### src/rtl/fetch_unit.sv
// fetch_unit: single-issue instruction fetch stage.
// Requests words from instruction memory, delivers them through a one-entry
// output register, parks one early response in a pending buffer while the
// consumer stalls, and handles redirects, including one that arrives while a
// memory request is still outstanding.
//
// Ports:
//   clk, reset              clock, asynchronous active-high reset
//   stall                   consumer not accepting; output register holds
//   redirect, redirect_pc   taken branch/jump and its target
//   mem_req, mem_addr       instruction memory request and word address
//   mem_ready, mem_data     memory response strobe and instruction word
//   instr, op_code, funct   delivered instruction and its decoded fields
//   pc_out, pc_plus4        address of instr and the following address
//   valid                   instr holds a live instruction
module fetch_unit #(
    parameter logic [31:0] RESET_PC = 32'h0040_0000
) (
    input  logic        clk,
    input  logic        reset,
    input  logic        stall,
    input  logic        redirect,
    input  logic [31:0] redirect_pc,
    output logic        mem_req,
    output logic [31:0] mem_addr,
    input  logic        mem_ready,
    input  logic [31:0] mem_data,
    output logic [31:0] instr,
    output logic [5:0]  op_code,
    output logic [5:0]  funct,
    output logic [31:0] pc_out,
    output logic [31:0] pc_plus4,
    output logic        valid
);

    typedef enum logic [1:0] {StIdle, StFetch, StHold, StDrain} state_t;

    state_t      state_q, state_d;
    logic [31:0] pc_q;
    logic [31:0] drain_addr_q;   // address of the request being drained
    logic [31:0] instr_q, pc_out_q;
    logic        valid_q;
    logic [31:0] pend_instr_q, pend_pc_q;
    logic [31:0] redirect_tgt;

    assign redirect_tgt = redirect_pc & ~32'h0000_0003;

    // State register
    always_ff @(posedge clk or posedge reset) begin
        if (reset) begin
            state_q <= StIdle;
        end else begin
            state_q <= state_d;
        end
    end

    // Next-state logic; redirect takes priority over stall and mem_ready
    always_comb begin
        state_d = state_q;
        case (state_q)
            StIdle:  state_d = StFetch;
            StFetch: begin
                if (redirect) begin
                    // An outstanding request cannot be aborted, so drain it
                    state_d = mem_ready ? StFetch : StDrain;
                end else if (mem_ready && stall) begin
                    state_d = StHold;
                end
            end
            StHold:  if (redirect || !stall) state_d = StFetch;
            StDrain: if (mem_ready) state_d = StFetch;
            default: state_d = StIdle;
        endcase
    end

    // Outputs of the FSM
    always_comb begin
        mem_req  = 1'b0;
        mem_addr = pc_q;
        case (state_q)
            StFetch: mem_req = 1'b1;
            StDrain: begin
                mem_req  = 1'b1;
                mem_addr = drain_addr_q;
            end
            default: ;
        endcase
    end

    // Datapath: pc, output register and pending buffer
    always_ff @(posedge clk or posedge reset) begin
        if (reset) begin
            pc_q         <= RESET_PC;
            drain_addr_q <= RESET_PC;
            instr_q      <= '0;
            pc_out_q     <= '0;
            valid_q      <= 1'b0;
            pend_instr_q <= '0;
            pend_pc_q    <= '0;
        end else begin
            case (state_q)
                StIdle: if (redirect) pc_q <= redirect_tgt;
                StFetch: begin
                    if (redirect) begin
                        pc_q    <= redirect_tgt;
                        valid_q <= 1'b0;
                        if (!mem_ready) drain_addr_q <= pc_q;
                    end else if (mem_ready) begin
                        pc_q <= pc_q + 32'd4;
                        if (stall) begin
                            // Output register is occupied; park the word
                            pend_instr_q <= mem_data;
                            pend_pc_q    <= pc_q;
                        end else begin
                            instr_q  <= mem_data;
                            pc_out_q <= pc_q;
                            valid_q  <= 1'b1;
                        end
                    end else if (!stall) begin
                        // Consumer took the old word and nothing replaces it
                        valid_q <= 1'b0;
                    end
                end
                StHold: begin
                    if (redirect) begin
                        // Pending entry is dropped by simply not using it
                        pc_q    <= redirect_tgt;
                        valid_q <= 1'b0;
                    end else if (!stall) begin
                        instr_q  <= pend_instr_q;
                        pc_out_q <= pend_pc_q;
                        valid_q  <= 1'b1;
                    end
                end
                StDrain: if (redirect) pc_q <= redirect_tgt;
                default: ;
            endcase
        end
    end

    assign instr    = instr_q;
    assign pc_out   = pc_out_q;
    assign valid    = valid_q;
    assign op_code  = instr_q[31:26];
    assign funct    = instr_q[5:0];
    assign pc_plus4 = pc_out_q + 32'd4;

endmodule

### config.mk
export PLATFORM = asap7
export DESIGN_NAME = fetch_unit
export DESIGN_NICKNAME = d
export VERILOG_FILES = /design/src/rtl/fetch_unit.sv
export SDC_FILE = /design/constraint.sdc
export NUM_CORES = 1
export LEC_CHECK = 0
export ABC_AREA = 1
export CAP_MARGIN = 10
export CORE_ASPECT_RATIO = 1.75
export CORE_MARGIN = 1.5
export CORE_UTILIZATION = 40
export CORNER = TC
export CTS_BUF_LIST = BUFx4_ASAP7_75t_R BUFx8_ASAP7_75t_R BUFx16f_ASAP7_75t_R
export DETAILED_ROUTE_END_ITERATION = 7
export DONT_BUFFER_PORTS = 1
export PLACE_DENSITY_LB_ADDON = 0.15
export SLEW_MARGIN = 20
export SYNTH_ARGS = -nofsm -noshare
export SYNTH_HDL_FRONTEND = slang
export SYNTH_SLANG_ARGS = --single-unit
export TNS_END_PERCENT = 50
### constraint.sdc
# times in ps, capacitances in fF
create_clock -name clk -period 998 [get_ports clk]
set_input_delay 199.6 -clock clk [delete_from_list [all_inputs] [get_ports clk]]
set_output_delay 199.6 -clock clk [all_outputs]
set_load 2 [all_outputs]
-- Word-level counts from Yosys, hierarchy flattened
Index checks and enable logic that the tools add are counted.
- mux-type cells: 30
- equality and inequality tests: 14
- bitwise logic cells: 2
- add/sub/neg operators: 2
- reductions and logical operators: 13
- operator list (cell ; number):
    $mux 32 ; 14
    $pmux 32 s2 ; 3
    $add 32x3->32 const B ; 2
    $ne 2x2->1 const B ; 7
    $mux 2 ; 5
    $pmux 2 s4 ; 1
    $mux 1 ; 6
    $ne 3x3->1 const B ; 2
    $reduce_and 3->1 ; 2
    $reduce_and 6->1 ; 1
    $eq 2x2->1 const B ; 2
    $ne 4x4->1 const B ; 1
    $reduce_and 2->1 ; 2
    $reduce_and 4->1 ; 1
    $reduce_or 3->1 ; 1
    $eq 2x1->1 const B ; 1
    $logic_not 2->1 ; 1
    $ne 2x1->1 const B ; 1
    $not 1->1 ; 2
    $pmux 1 s2 ; 1
    $reduce_bool 2->1 ; 1
    $reduce_or 2->1 ; 1
    $logic_and 1x1->1 ; 1
    $logic_not 1->1 ; 1
    $logic_or 1x1->1 ; 1
- output and inout bits: 142
- word-level logic and storage cells: 69
- register bits after elaboration: 195
- input port bits: 69

-- Logic depth before layout (Yosys ltp)
Gate-level depths: netlist of run 1.
- depth in word-level cells: 4
- depth in mapped cells: 9
- gate-level depth less buffers: 8

-- Worst setup path after synthesis of run 1
OpenSTA, ideal clock, no wires.
- path kind: register to output
- from: register pc_out_q[2] (netlist: pc_out[2])
- to: output port pc_plus4[31]
- arrival time: 258.9 ps
- setup slack: 539.5 ps
- buffers on the path: 0
- data required time: 798.4 ps
- cell stages (with the launch flop): 8
- cells stage by stage: DFFASRHQNx1 NOR2x1 NAND2x1 NOR2x1 AND2x2 NAND2x1 NOR2x1 XOR2x2
- word-level cells in the longest chain between the ends: 1
- ends and longest elaborated chain (what ; RTL line ; text):
    from (decl) ; 41 ; logic [31:0] instr_q, pc_out_q;
    from (signal assigned) ; 116 ; pc_out_q <= pc_q;
    from (signal assigned) ; 131 ; pc_out_q <= pend_pc_q;
    $add 32x3->32 ; 146 ; assign pc_plus4 = pc_out_q + 32'd4;
    to (decl) ; 32 ; output logic [31:0] pc_plus4,
No other way between the ends.

-- Worst setup path after layout of run 1
- from: register pc_out_q[2] (netlist: pc_out[2])
- to: output port pc_plus4[27]
Same word-level chain as after synthesis.

==> results of run 1 <==
==> registers in the layout, indices dropped and copies added, names as in the netlist <==
name,count
pend_instr_q,32
drain_addr_q,30
pc_out,30
pc_q,30
state_q,2
valid,1
instr,32
pend_pc_q,30
==> per-layer routing <==
metal  routed length (um)  GRT usage, %  vias to the layer above
M4                    445          4.03                       98
M2                   1400          17.2                     6176
M5                    121          2.33                        4
M7                      6         0.121                        -
M1                      -             -                     4098
M3                   1890          17.0                      564
M6                      0             0                        2
==> worst max-delay path: stages (launching register included) <==
cell         delay [ps]
DFFASRHQNx1          78
NOR2x1               28
NAND2x1              22
NOR2x1               25
AND2x2               31
NAND2x1              27
NOR2x1               34
AND2x2               30
NOR2x1               19
==> final cells by class <==
type	instances	share of cell area [%]
multi-input cells	847	44.6
well taps	198	3.18
clock buffers	19	3.08
repair buffers	13	0.980
inverters	145	3.57
flip-flops and latches	187	39.1
clock inverters	12	0.836
tie cells	193	4.65
==> power groups by stage <==
stage	Combinational, uW	Sequential (uW)	Clock (uW)
finish	519	443	221
global route	550	450	233
CTS	526	444	225
detailed placement	523	449	0
global placement	520	447	0
floorplan	518	418	0
==> metrics by stage <==
stage	setup slack [ps]	std cells
finish	423	1614
CTS	415	1614
floorplan	86.3	1483
global placement	426	1581
detailed placement	487	1583
global route	407	1614
==> cells by family after synthesis <==
kind of cell    Yosys count  share of synthesized area [%]
other cells               2                         0.0521
simple gates            478                           25.7
buf+inv                 256                           9.49
compound gates          346                           20.4
xor+xnor                 23                           2.20
flops                   187                           42.2
==> worst max-delay path by stage <==
stage	startpoint	to	cells after the start
3_5_place_dp	redirect	pend_instr_q[2]	6
5_1_grt	pc_out[2]	pc_plus4[27]	8
3_3_place_gp	redirect	pend_instr_q[2]	5
6_report	pc_out[2]	pc_plus4[27]	8
2_1_floorplan	reset	drain_addr_q[22]	1
4_1_cts	pc_out[2]	pc_plus4[27]	8
==> Yosys cell counts, types with 9 or more instances <==
library cell / instances / area [um2]
NOR2x1: 271 / 23.7
XOR2x2: 23 / 3.69
OR3x1: 12 / 1.05
AOI21x1: 23 / 2.68
AND3x1: 39 / 3.41
BUFx3: 26 / 2.27
OA21x2: 44 / 4.49
AO21x2: 23 / 2.35
DFFASRHQNx1: 187 / 70.9
NAND2x1: 105 / 9.19
AND2x2: 20 / 1.75
AO21x1: 195 / 17.1
INVx1: 141 / 6.17
OAI21x1: 41 / 4.78
BUFx6f: 9 / 1.31
BUFx2: 74 / 5.39
==> summary.md, run 1 <==
| Metric | Value |
|---|---|
| Status | finished, final reports clean |
| Hold Path Depth | 1 |
| WHS Endpoint | valid |
| Worst skew pair latency | 82 ps |
| Syn-to-layout area delta | 8.07% |
| Routed WL per cell | 2.39 um |
| Share of layout cells above drive strength 1 | between 10 and 15% |
| Most frequent cells in the layout | NOR2x1 (271), AO21x1 (195), DFFASRHQNx1 (187), TIEHIx1 (187), INVx1 (140) |
| Tmin final | 575 ps |
| Hold Path Class | register to register |
| Instance count of the mapped netlist | around 1.3k |
| Post-layout net count | 1473 |
| # port buffers | 0 |
| Post-CTS Setup Bufs | 0 |
| Hold slack | 61.5 ps |
| Post-Syn Area | 168 um2 |
| Crit Path Max Fanout | 5 |
| Die X | 18.5 um |
| Flops & latches, synth | ~190 |
| Fill cell count | 2125 |
| Core area | between 400 and 500 um2 |
| CTS tree | built |
| Vias in the first global route | about 10k |
| Critical Path AT | between 300 and 400 ps |
| RSZ-0062 raised after global routing | no |
| Flop pwr share | between 30% and 40% |
| Final hold vios | 0 |
| Clk pwr share | about a fifth |
| Avg Cell Area, Syn | 0.130 um2 |
| DR DRC count | 0 |
| DR vias | 10.9k |
| Max Cap Viol | 0 |
| IO Count | about 210 |
| GP Congestion | about 0.6 |
| H-tree Lvls | 4 |
| Worst Path Class, Setup | register to output port |
| Initial DRC count | 183 |
| Reg area | 70.9 um2 |
| Combinational share of power | approximately 44% |
| Pre-antenna DRT Iters | 3 |
| Post-synthesis sequential area ratio | ~42% |
| CTS hold repair buffers | 0 |
| Via density | between 6 and 7 |
| Largest net degree at the start of global routing | between 80 and 90 |
| Antenna-violating nets left | 0 |
| Multi-input logic area | 81.0 um2 |
| Startpoint Class | register |
| Row count | 99 |
| Total power | around 1200 uW |
| Most common cell after layout, fill and taps aside | NOR2x1 |
| Setup tns final | 0 ps |
| Power per cell area | around 6500 nW/um2 |
| Endpoints failing setup | 0 |
| Pint | 694 uW |
| Final period util | ~58% |
| Remaining Overflow, GRT | 0 |
| CTS buffer count | 17 |
| Post-Route WL | around 3.9 mm |
| Worst slew margin | 26.6% |
| Unique masters post-synth | 36 |
| Clk_skew | ~8.6 ps |
| Post-CTS Resized | 0 |
| First-pass GRT wire length | between 5 and 6 mm |
| Worst Hold Launch | valid |
| GRT Total Usage | under 10% |
| Die Ht | 30.1 um |
| Post-Route Utilization | 43.9% |
| Reg-to-reg slack, setup | roughly 500 ps |
| Ant diodes | 0 |
| Reg2reg path depth | 9 |
| Final Max Tran Viols | 0 |
| Worst-Margin Slew | roughly 230 ps |
| Max VDD drop | 0.00226 V |
| Yosys warns | 1 |
| Die ar. | approximately 560 um2 |
| CTS sink count | roughly 190 |
| Worst r2r src | state_q[0] |
| CP required | 798 ps |
| Post-route cell area | 181 um2 |
| R2r endpoint | pend_instr_q[2] |
| Switching Fraction | 41.3% |
| Clock-pin slew on the worst setup and hold paths | 14 ps |
| Clock Tree Root | BUFx8 |
| NetSw | about 500 uW |
| Max clock buf depth | 2 |
| Area after DPL | about 170 um2 |
| Starting density of the core | approximately two fifths |
| Worst setup EP type | output port |
| Leak | ~0.11 uW |
| Max Freq | 1.74 GHz |
| Hpwl dp | 2.94 mm |
| Async SR Flop Fraction | between 90% and 100% |
| Top FF cell, synth | DFFASRHQNx1 |
Power figures use the tool's default switching activity.
==> run 2: changes to the inputs <==
Clock period 998 ps to 570 ps, I/O delays scaled along.
==> run 2 against run 1 <==
Final cell count up 0.25%. Critical path depth unchanged. Critical endpoint unchanged. Design area up 0.14%. Largest power group unchanged. Hold slack worse by 38 ps. Largest cell class unchanged. Register-to-register slack worse by 370 ps. Global-route usage about the same.
==> summary.md, run 2 (synthesis results as in run 1) <==
| Metric | Value |
|---|---|
| Status | finished, final reports clean (unchanged) |
| Crit-path leading delay family | simple AND/OR/NAND/NOR gates (unchanged) |
| Final hold vios | 0 (unchanged) |
| Antenna-violating nets left | 0 (unchanged) |
| Clock-pin slew on the worst setup and hold paths | 17 ps (was 14 ps) |
| Tmin final | between 400 and 500 ps |
| Core area | 413 um2 (unchanged) |
| Initial DRC count | 232 (was 183) |
| Crit path cell chain | NOR2x1, NAND2x1, NOR2x1, AND2x2, NAND2x1, NOR2x1, AND2x2, NOR2x1 (unchanged) |
| Clk_skew | 8.87 ps (was 8.63 ps) |
| Pre-antenna DRT Iters | 4 (was 3) |
| DR DRC count | 0 (unchanged) |
| Worst slew margin | 30.9% (was 26.6%) |
| Remaining Overflow, GRT | 0 (unchanged) |
| Bufs and invs on worst path | 0 (unchanged) |
| Die X | 18.5 um (unchanged) |
| Vias in the first global route | 9926 (was 9832) |
| Max clock buf depth | 2 (unchanged) |
| Endpoints failing setup | 0 (unchanged) |
| Power per cell area | 11400 nW/um2 (was 6520 nW/um2) |
| Post-CTS Setup Bufs | 0 (unchanged) |
| GRT Total Usage | 8.25% (was 8.30%) |
| Reg-to-reg slack, setup | 140 ps (was 514 ps) |
| Leak | 0.111 uW (about the same) |
| RSZ-0062 raised after global routing | no (unchanged) |
| IO Count | 211 (unchanged) |
| Die ar. | 556 um2 (unchanged) |
| Via density | 6.75 (was 6.78) |
| Worst setup EP type | output port (unchanged) |
| Max Cap Viol | 0 (unchanged) |
| Setup tns final | 0 ps (unchanged) |
| Post-Route Utilization | 44.0% (was 43.9%) |
| Row count | 99 (unchanged) |
| Worst r2r src | state_q[0] (unchanged) |
| Worst Path Class, Setup | register to output port (unchanged) |
| Most common cell after layout, fill and taps aside | NOR2x1 (unchanged) |
| CTS sink count | 187 (unchanged) |
| Largest net degree at the start of global routing | 99 (was 83) |
| Reg2reg path depth | 9 (unchanged) |
| CTS tree | built (unchanged) |
| Final Max Tran Viols | 0 (unchanged) |
| GP Congestion | 0.581 (was 0.591) |
| First-pass GRT wire length | 5.74 mm (was 5.75 mm) |
| Clock Tree Root | BUFx8 (unchanged) |
| Startpoint Class | register (unchanged) |
| Post-Route WL | 3.84 mm (was 3.86 mm) |
| Crit Path Max Fanout | 5 (unchanged) |
| CP required | 456 ps (was 798 ps) |
| CTS hold repair buffers | 0 (unchanged) |
| CP dominant cell by count | NOR2x1 (unchanged) |
| Die Ht | 30.1 um (unchanged) |
| Final period util | 86.0% |
| Post-CTS Resized | 0 (unchanged) |
| Hpwl dp | 2.95 mm (was 2.94 mm) |
| Crit path largest cell delay | 78 ps (about the same) |
| Max VDD drop | 0.00299 V (was 0.00226 V) |
| CTS buffer count | 17 (unchanged) |
| Starting density of the core | 40.7% (unchanged) |
| Total power | 2070 uW (was 1180 uW) |
| Share of layout cells above drive strength 1 | 13.2% (was 13.0%) |
| Ant diodes | 0 (unchanged) |
| Worst-Margin Slew | 221 ps (was 235 ps) |
| Post-layout net count | 1477 (was 1473) |
| R2r endpoint | pc_q[23] (was pend_instr_q[2]) |
| Syn-to-layout area delta | 8.22% (was 8.07%) |
| Hold Path Class | input pin to async pin (was register to register) |
| H-tree Lvls | 4 (unchanged) |
| Most frequent cells in the layout | NOR2x1 (271), AO21x1 (195), DFFASRHQNx1 (187), TIEHIx1 (187), INVx1 (140) (unchanged) |
| DR vias | 10.9k (about the same) |
| # port buffers | 0 (unchanged) |
| Worst skew pair latency | 83 ps (was 82 ps) |
| Routed WL per cell | 2.37 um (was 2.39 um) |
| Critical Path AT | 376 ps (was 375 ps) |
| Max Freq | approximately 2.0 GHz |
| Critical-path top delay cell | DFFASRHQNx1 (unchanged) |
-- run 2: cell count changes in the layout (fill, tap and decap cells not counted), moves of 2 or more --
cell    previous run  this run
BUFx3              7         9
INVx3              4         6
BUFx10             0         2
BUFx6f             4         6
INVx6              1         3
INVx4              5         1
-- run 2: worst max path at each step --
stage                         start                to  slack, ps  cells past startpoint
after floorplan               reset  drain_addr_q[22]         99                      1
after global placement    mem_ready          pc_q[23]        140                      8
after detailed placement  mem_ready          pc_q[23]        140                      8
after CTS                 pc_out[2]      pc_plus4[27]         73                      8
after global routing      pc_out[2]      pc_plus4[27]         60                      8
final                     pc_out[2]      pc_plus4[27]         80                      8
-- run 2: power by group --
part | leakage, uW | switching [uW] | internal, uW
clock network | 0.0100 | 168 | 215
logic | 0.0687 | 538 | 370
registers | 0.0324 | 147 | 629
total | 0.111 | 854 | 1210
-- run 2: metal layers --
metal	wire length, um	GRT usage, %	vias up
M6	0	0	0
M7	0	0	-
M2	1440	17.5	6200
M1	-	-	4106
M5	96	1.94	0
M3	1910	17.3	519
M4	382	3.56	90
-- run 2: area by class of cell --
| class | instances | area (um2) |
|---|---|---|
| Tie cell | 193 | 8.44 |
| Fill cell | 2216 | 231 |
| Clock inverter | 12 | 1.53 |
| Timing Repair Buffer | 17 | 2.07 |
| Clock buffer | 19 | 5.51 |
| Multi-Input combinational cell | 847 | 81.0 |
| Sequential cell | 187 | 70.9 |
| Tap cell | 198 | 5.77 |
| Inverter | 145 | 6.49 |
-- run 2: stage by stage --
| step | setup slack, ps | cell area (um2) | instances | hold slack, ps |
|---|---|---|---|---|
| floorplan | 98.6 | 176 | 1483 | 56.4 |
| global placement | 140 | 175 | 1587 | 64.5 |
| detailed placement | 140 | 175 | 1587 | 63.9 |
| CTS | 73.0 | 182 | 1618 | 28.6 |
| global route | 60.4 | 182 | 1618 | 22.7 |
| finish | 79.7 | 182 | 1618 | 23.7 |
-- run 2: worst reg2reg max path, stage delays in order, from the launching register on --
cell and delay (ps):
DFFASRHQNx1 82, INVx3 24, NAND2x2 27, NOR2x2 30
NOR2x2 61, INVx1 67, BUFx3 57, AND3x1 30
AO21x1 22, NOR2x1 10
==> run 3: changes to the inputs <==
Settings changed: CTS_BUF_LIST BUFx4_ASAP7_75t_R BUFx8_ASAP7_75t_R BUFx16f_ASAP7_75t_R to BUFx8_ASAP7_75t_R.
==> run 3 against run 2 <==
First-iteration DRC count fell by 7.8%. Worst setup slack improved by 14 ps. Combinational power is essentially flat. Sequential power about the same. Register-to-register slack about the same. Design area down 1.3%. Count of clock-buffer cells in the layout down 2. Total power shrank 6.0%. Flip-flop and latch count stayed put. Non-clock buffer count did not move. Routed wire length hardly changed.
==> summary.md, run 3 (synthesis results as in run 1) <==
| Metric | Value |
|---|---|
| CTS buffer count | 17 (unchanged) |
| NetSw | 834 uW (was 854 uW) |
| Vias in the first global route | 9928 (was 9926) |
| Post-CTS Setup Bufs | 0 (unchanged) |
| Final Max Tran Viols | 0 (unchanged) |
| Starting density of the core | 40.7% (unchanged) |
| Max Freq | 2.10 GHz (was 2.04 GHz) |
| Initial DRC count | 214 (was 232) |
| Pint | 1110 uW (was 1210 uW) |
| Syn-to-layout area delta | 6.76% (was 8.22%) |
| Row count | 99 (unchanged) |
| Max clock buf depth | 2 (unchanged) |
| Post-CTS Resized | 0 (unchanged) |
| GP Congestion | 0.581 (unchanged) |
| Startpoint Class | register (unchanged) |
| Leak | 0.106 uW (was 0.111 uW) |
| Remaining Overflow, GRT | 0 (unchanged) |
| Area after DPL | 175 um2 (unchanged) |
| Hold Path Class | input pin to async pin (unchanged) |
| Power per cell area | 10800 nW/um2 (was 11400 nW/um2) |
| Max Cap Viol | 0 (unchanged) |
| Post-Route WL | 3.84 mm (about the same) |
| Critical Path AT | 362 ps (was 376 ps) |
| CTS hold repair buffers | 0 (unchanged) |
| Combinational share of power | 46.7% (was 43.9%) |
| Status | finished, final reports clean (unchanged) |
| Clk_skew | 7.58 ps (was 8.87 ps) |
| Most frequent cells in the layout | NOR2x1 (271), AO21x1 (195), DFFASRHQNx1 (187), TIEHIx1 (187), INVx1 (142) (was NOR2x1 (271), AO21x1 (195), DFFASRHQNx1 (187), TIEHIx1 (187), INVx1 (140)) |
| Endpoints failing setup | 0 (unchanged) |
| Setup tns final | 0 ps (unchanged) |
| Tmin final | 476 ps (was 490 ps) |
| H-tree Lvls | 4 (unchanged) |
| Most common cell after layout, fill and taps aside | NOR2x1 (unchanged) |
| Die ar. | 556 um2 (unchanged) |
| Via density | 6.71 (was 6.75) |
| Worst Path Class, Setup | register to output port (unchanged) |
| RSZ-0062 raised after global routing | no (unchanged) |
| DR vias | 10.9k (about the same) |
| GRT Total Usage | 8.23% (was 8.25%) |
| Clock Tree Root | BUFx8 (unchanged) |
| CTS sink count | 187 (unchanged) |
| Total power | 1940 uW (was 2070 uW) |
| Post-layout net count | 1477 (unchanged) |
| CP required | 456 ps (about the same) |
| Die Ht | 30.1 um (unchanged) |
| DR DRC count | 0 (unchanged) |
| IO Count | 211 (unchanged) |
| Worst-Margin Slew | 216 ps (was 221 ps) |
| Crit Path Max Fanout | 5 (unchanged) |
| Worst skew pair latency | 69 ps (was 83 ps) |
| Max VDD drop | 0.00297 V (was 0.00299 V) |
| CTS tree | built (unchanged) |
| # port buffers | 0 (unchanged) |
| Post-route cell area | 179 um2 (was 182 um2) |
| Routed WL per cell | 2.37 um (about the same) |
| Switching Fraction | 42.9% (was 41.3%) |
| Worst slew margin | 32.6% (was 30.9%) |
| Largest net degree at the start of global routing | 99 (unchanged) |
| Worst setup EP type | output port (unchanged) |
| Die X | 18.5 um (unchanged) |
| Pre-antenna DRT Iters | 3 (was 4) |
| Ant diodes | 0 (unchanged) |
| Post-Route Utilization | 43.4% (was 44.0%) |
| Clock-pin slew on the worst setup and hold paths | 21 ps (was 17 ps) |
| Final hold vios | 0 (unchanged) |
| Share of layout cells above drive strength 1 | 13.1% (was 13.2%) |
| Fill cell count | 2226 (was 2216) |
| Antenna-violating nets left | 0 (unchanged) |
| Core area | 413 um2 (unchanged) |
| Hpwl dp | 2.95 mm (unchanged) |
| Flop pwr share | 39.8% (was 37.6%) |
| Final period util | 83.5% (was 86.0%) |
| Clk pwr share | 13.5% (was 18.6%) |
| First-pass GRT wire length | 5.73 mm (was 5.74 mm) |
[run 3: cell types whose count changed in the layout (fill, tap and decap cells not counted), sizes merged]
cell,change
BUF,-2
INV,+2
[run 3: stage by stage]
step	worst slack, ps	hold slack [ps]	cells
2_1_floorplan	98.6	56.4	1483
3_3_place_gp	140	64.5	1587
3_5_place_dp	140	63.9	1587
4_1_cts	85.9	41.0	1618
5_1_grt	73.3	34.8	1618
6_report	93.9	37.5	1618
[run 3: path summary, 6_finish.rpt]
kind,start,end,slack (ps),cells after the start
max in group asynchronous,reset,pc_q[2],383,2
min in group clk,redirect_pc[4],pc_q[4],46,2
min,reset,instr[3],38,1
max,pc_out[2],pc_plus4[27],94,8
max reg2reg,state_q[0],pc_q[23],140,9
min reg2reg,valid,valid,66,1
[run 3: cell type report]
class                      count  area [um2]  area share (%)
tap                          198        5.77            3.22
sequential                   187        70.9            39.6
inverter                     145        6.49            3.62
clock inverter                14        1.62           0.903
clock buffer                  17        2.97            1.66
timing repair buffer          17        2.07            1.16
tie                          193        8.44            4.71
multi-input combinational    847        81.0            45.2
[run 3: per-layer routing]
layer  global-route usage (%)  wire, um  up-vias
M1                          -         -     4106
M2                       17.4      1430     6151
M3                       17.3      1920      517
M4                       3.54       390       90
M5                       1.88        94        0
M6                          0         0        0
M7                          0         0        -
[run 3: critical path, cell delays in order (launching register included)]
cell         delay, ps
DFFASRHQNx1         79
NOR2x1              28
NAND2x1             22
NOR2x1              25
AND2x2              32
NAND2x1             26
NOR2x1              32
AND2x2              29
NOR2x1              18
[run 3: power by group through the flow]
stage               clock [uW]  sequential, uW  combinational (uW)
finish                     261             774                 908
global route               280             786                 963
CTS                        269             775                 921
detailed placement           0             786                 917
global placement             0             783                 911
floorplan                    0             729                 907
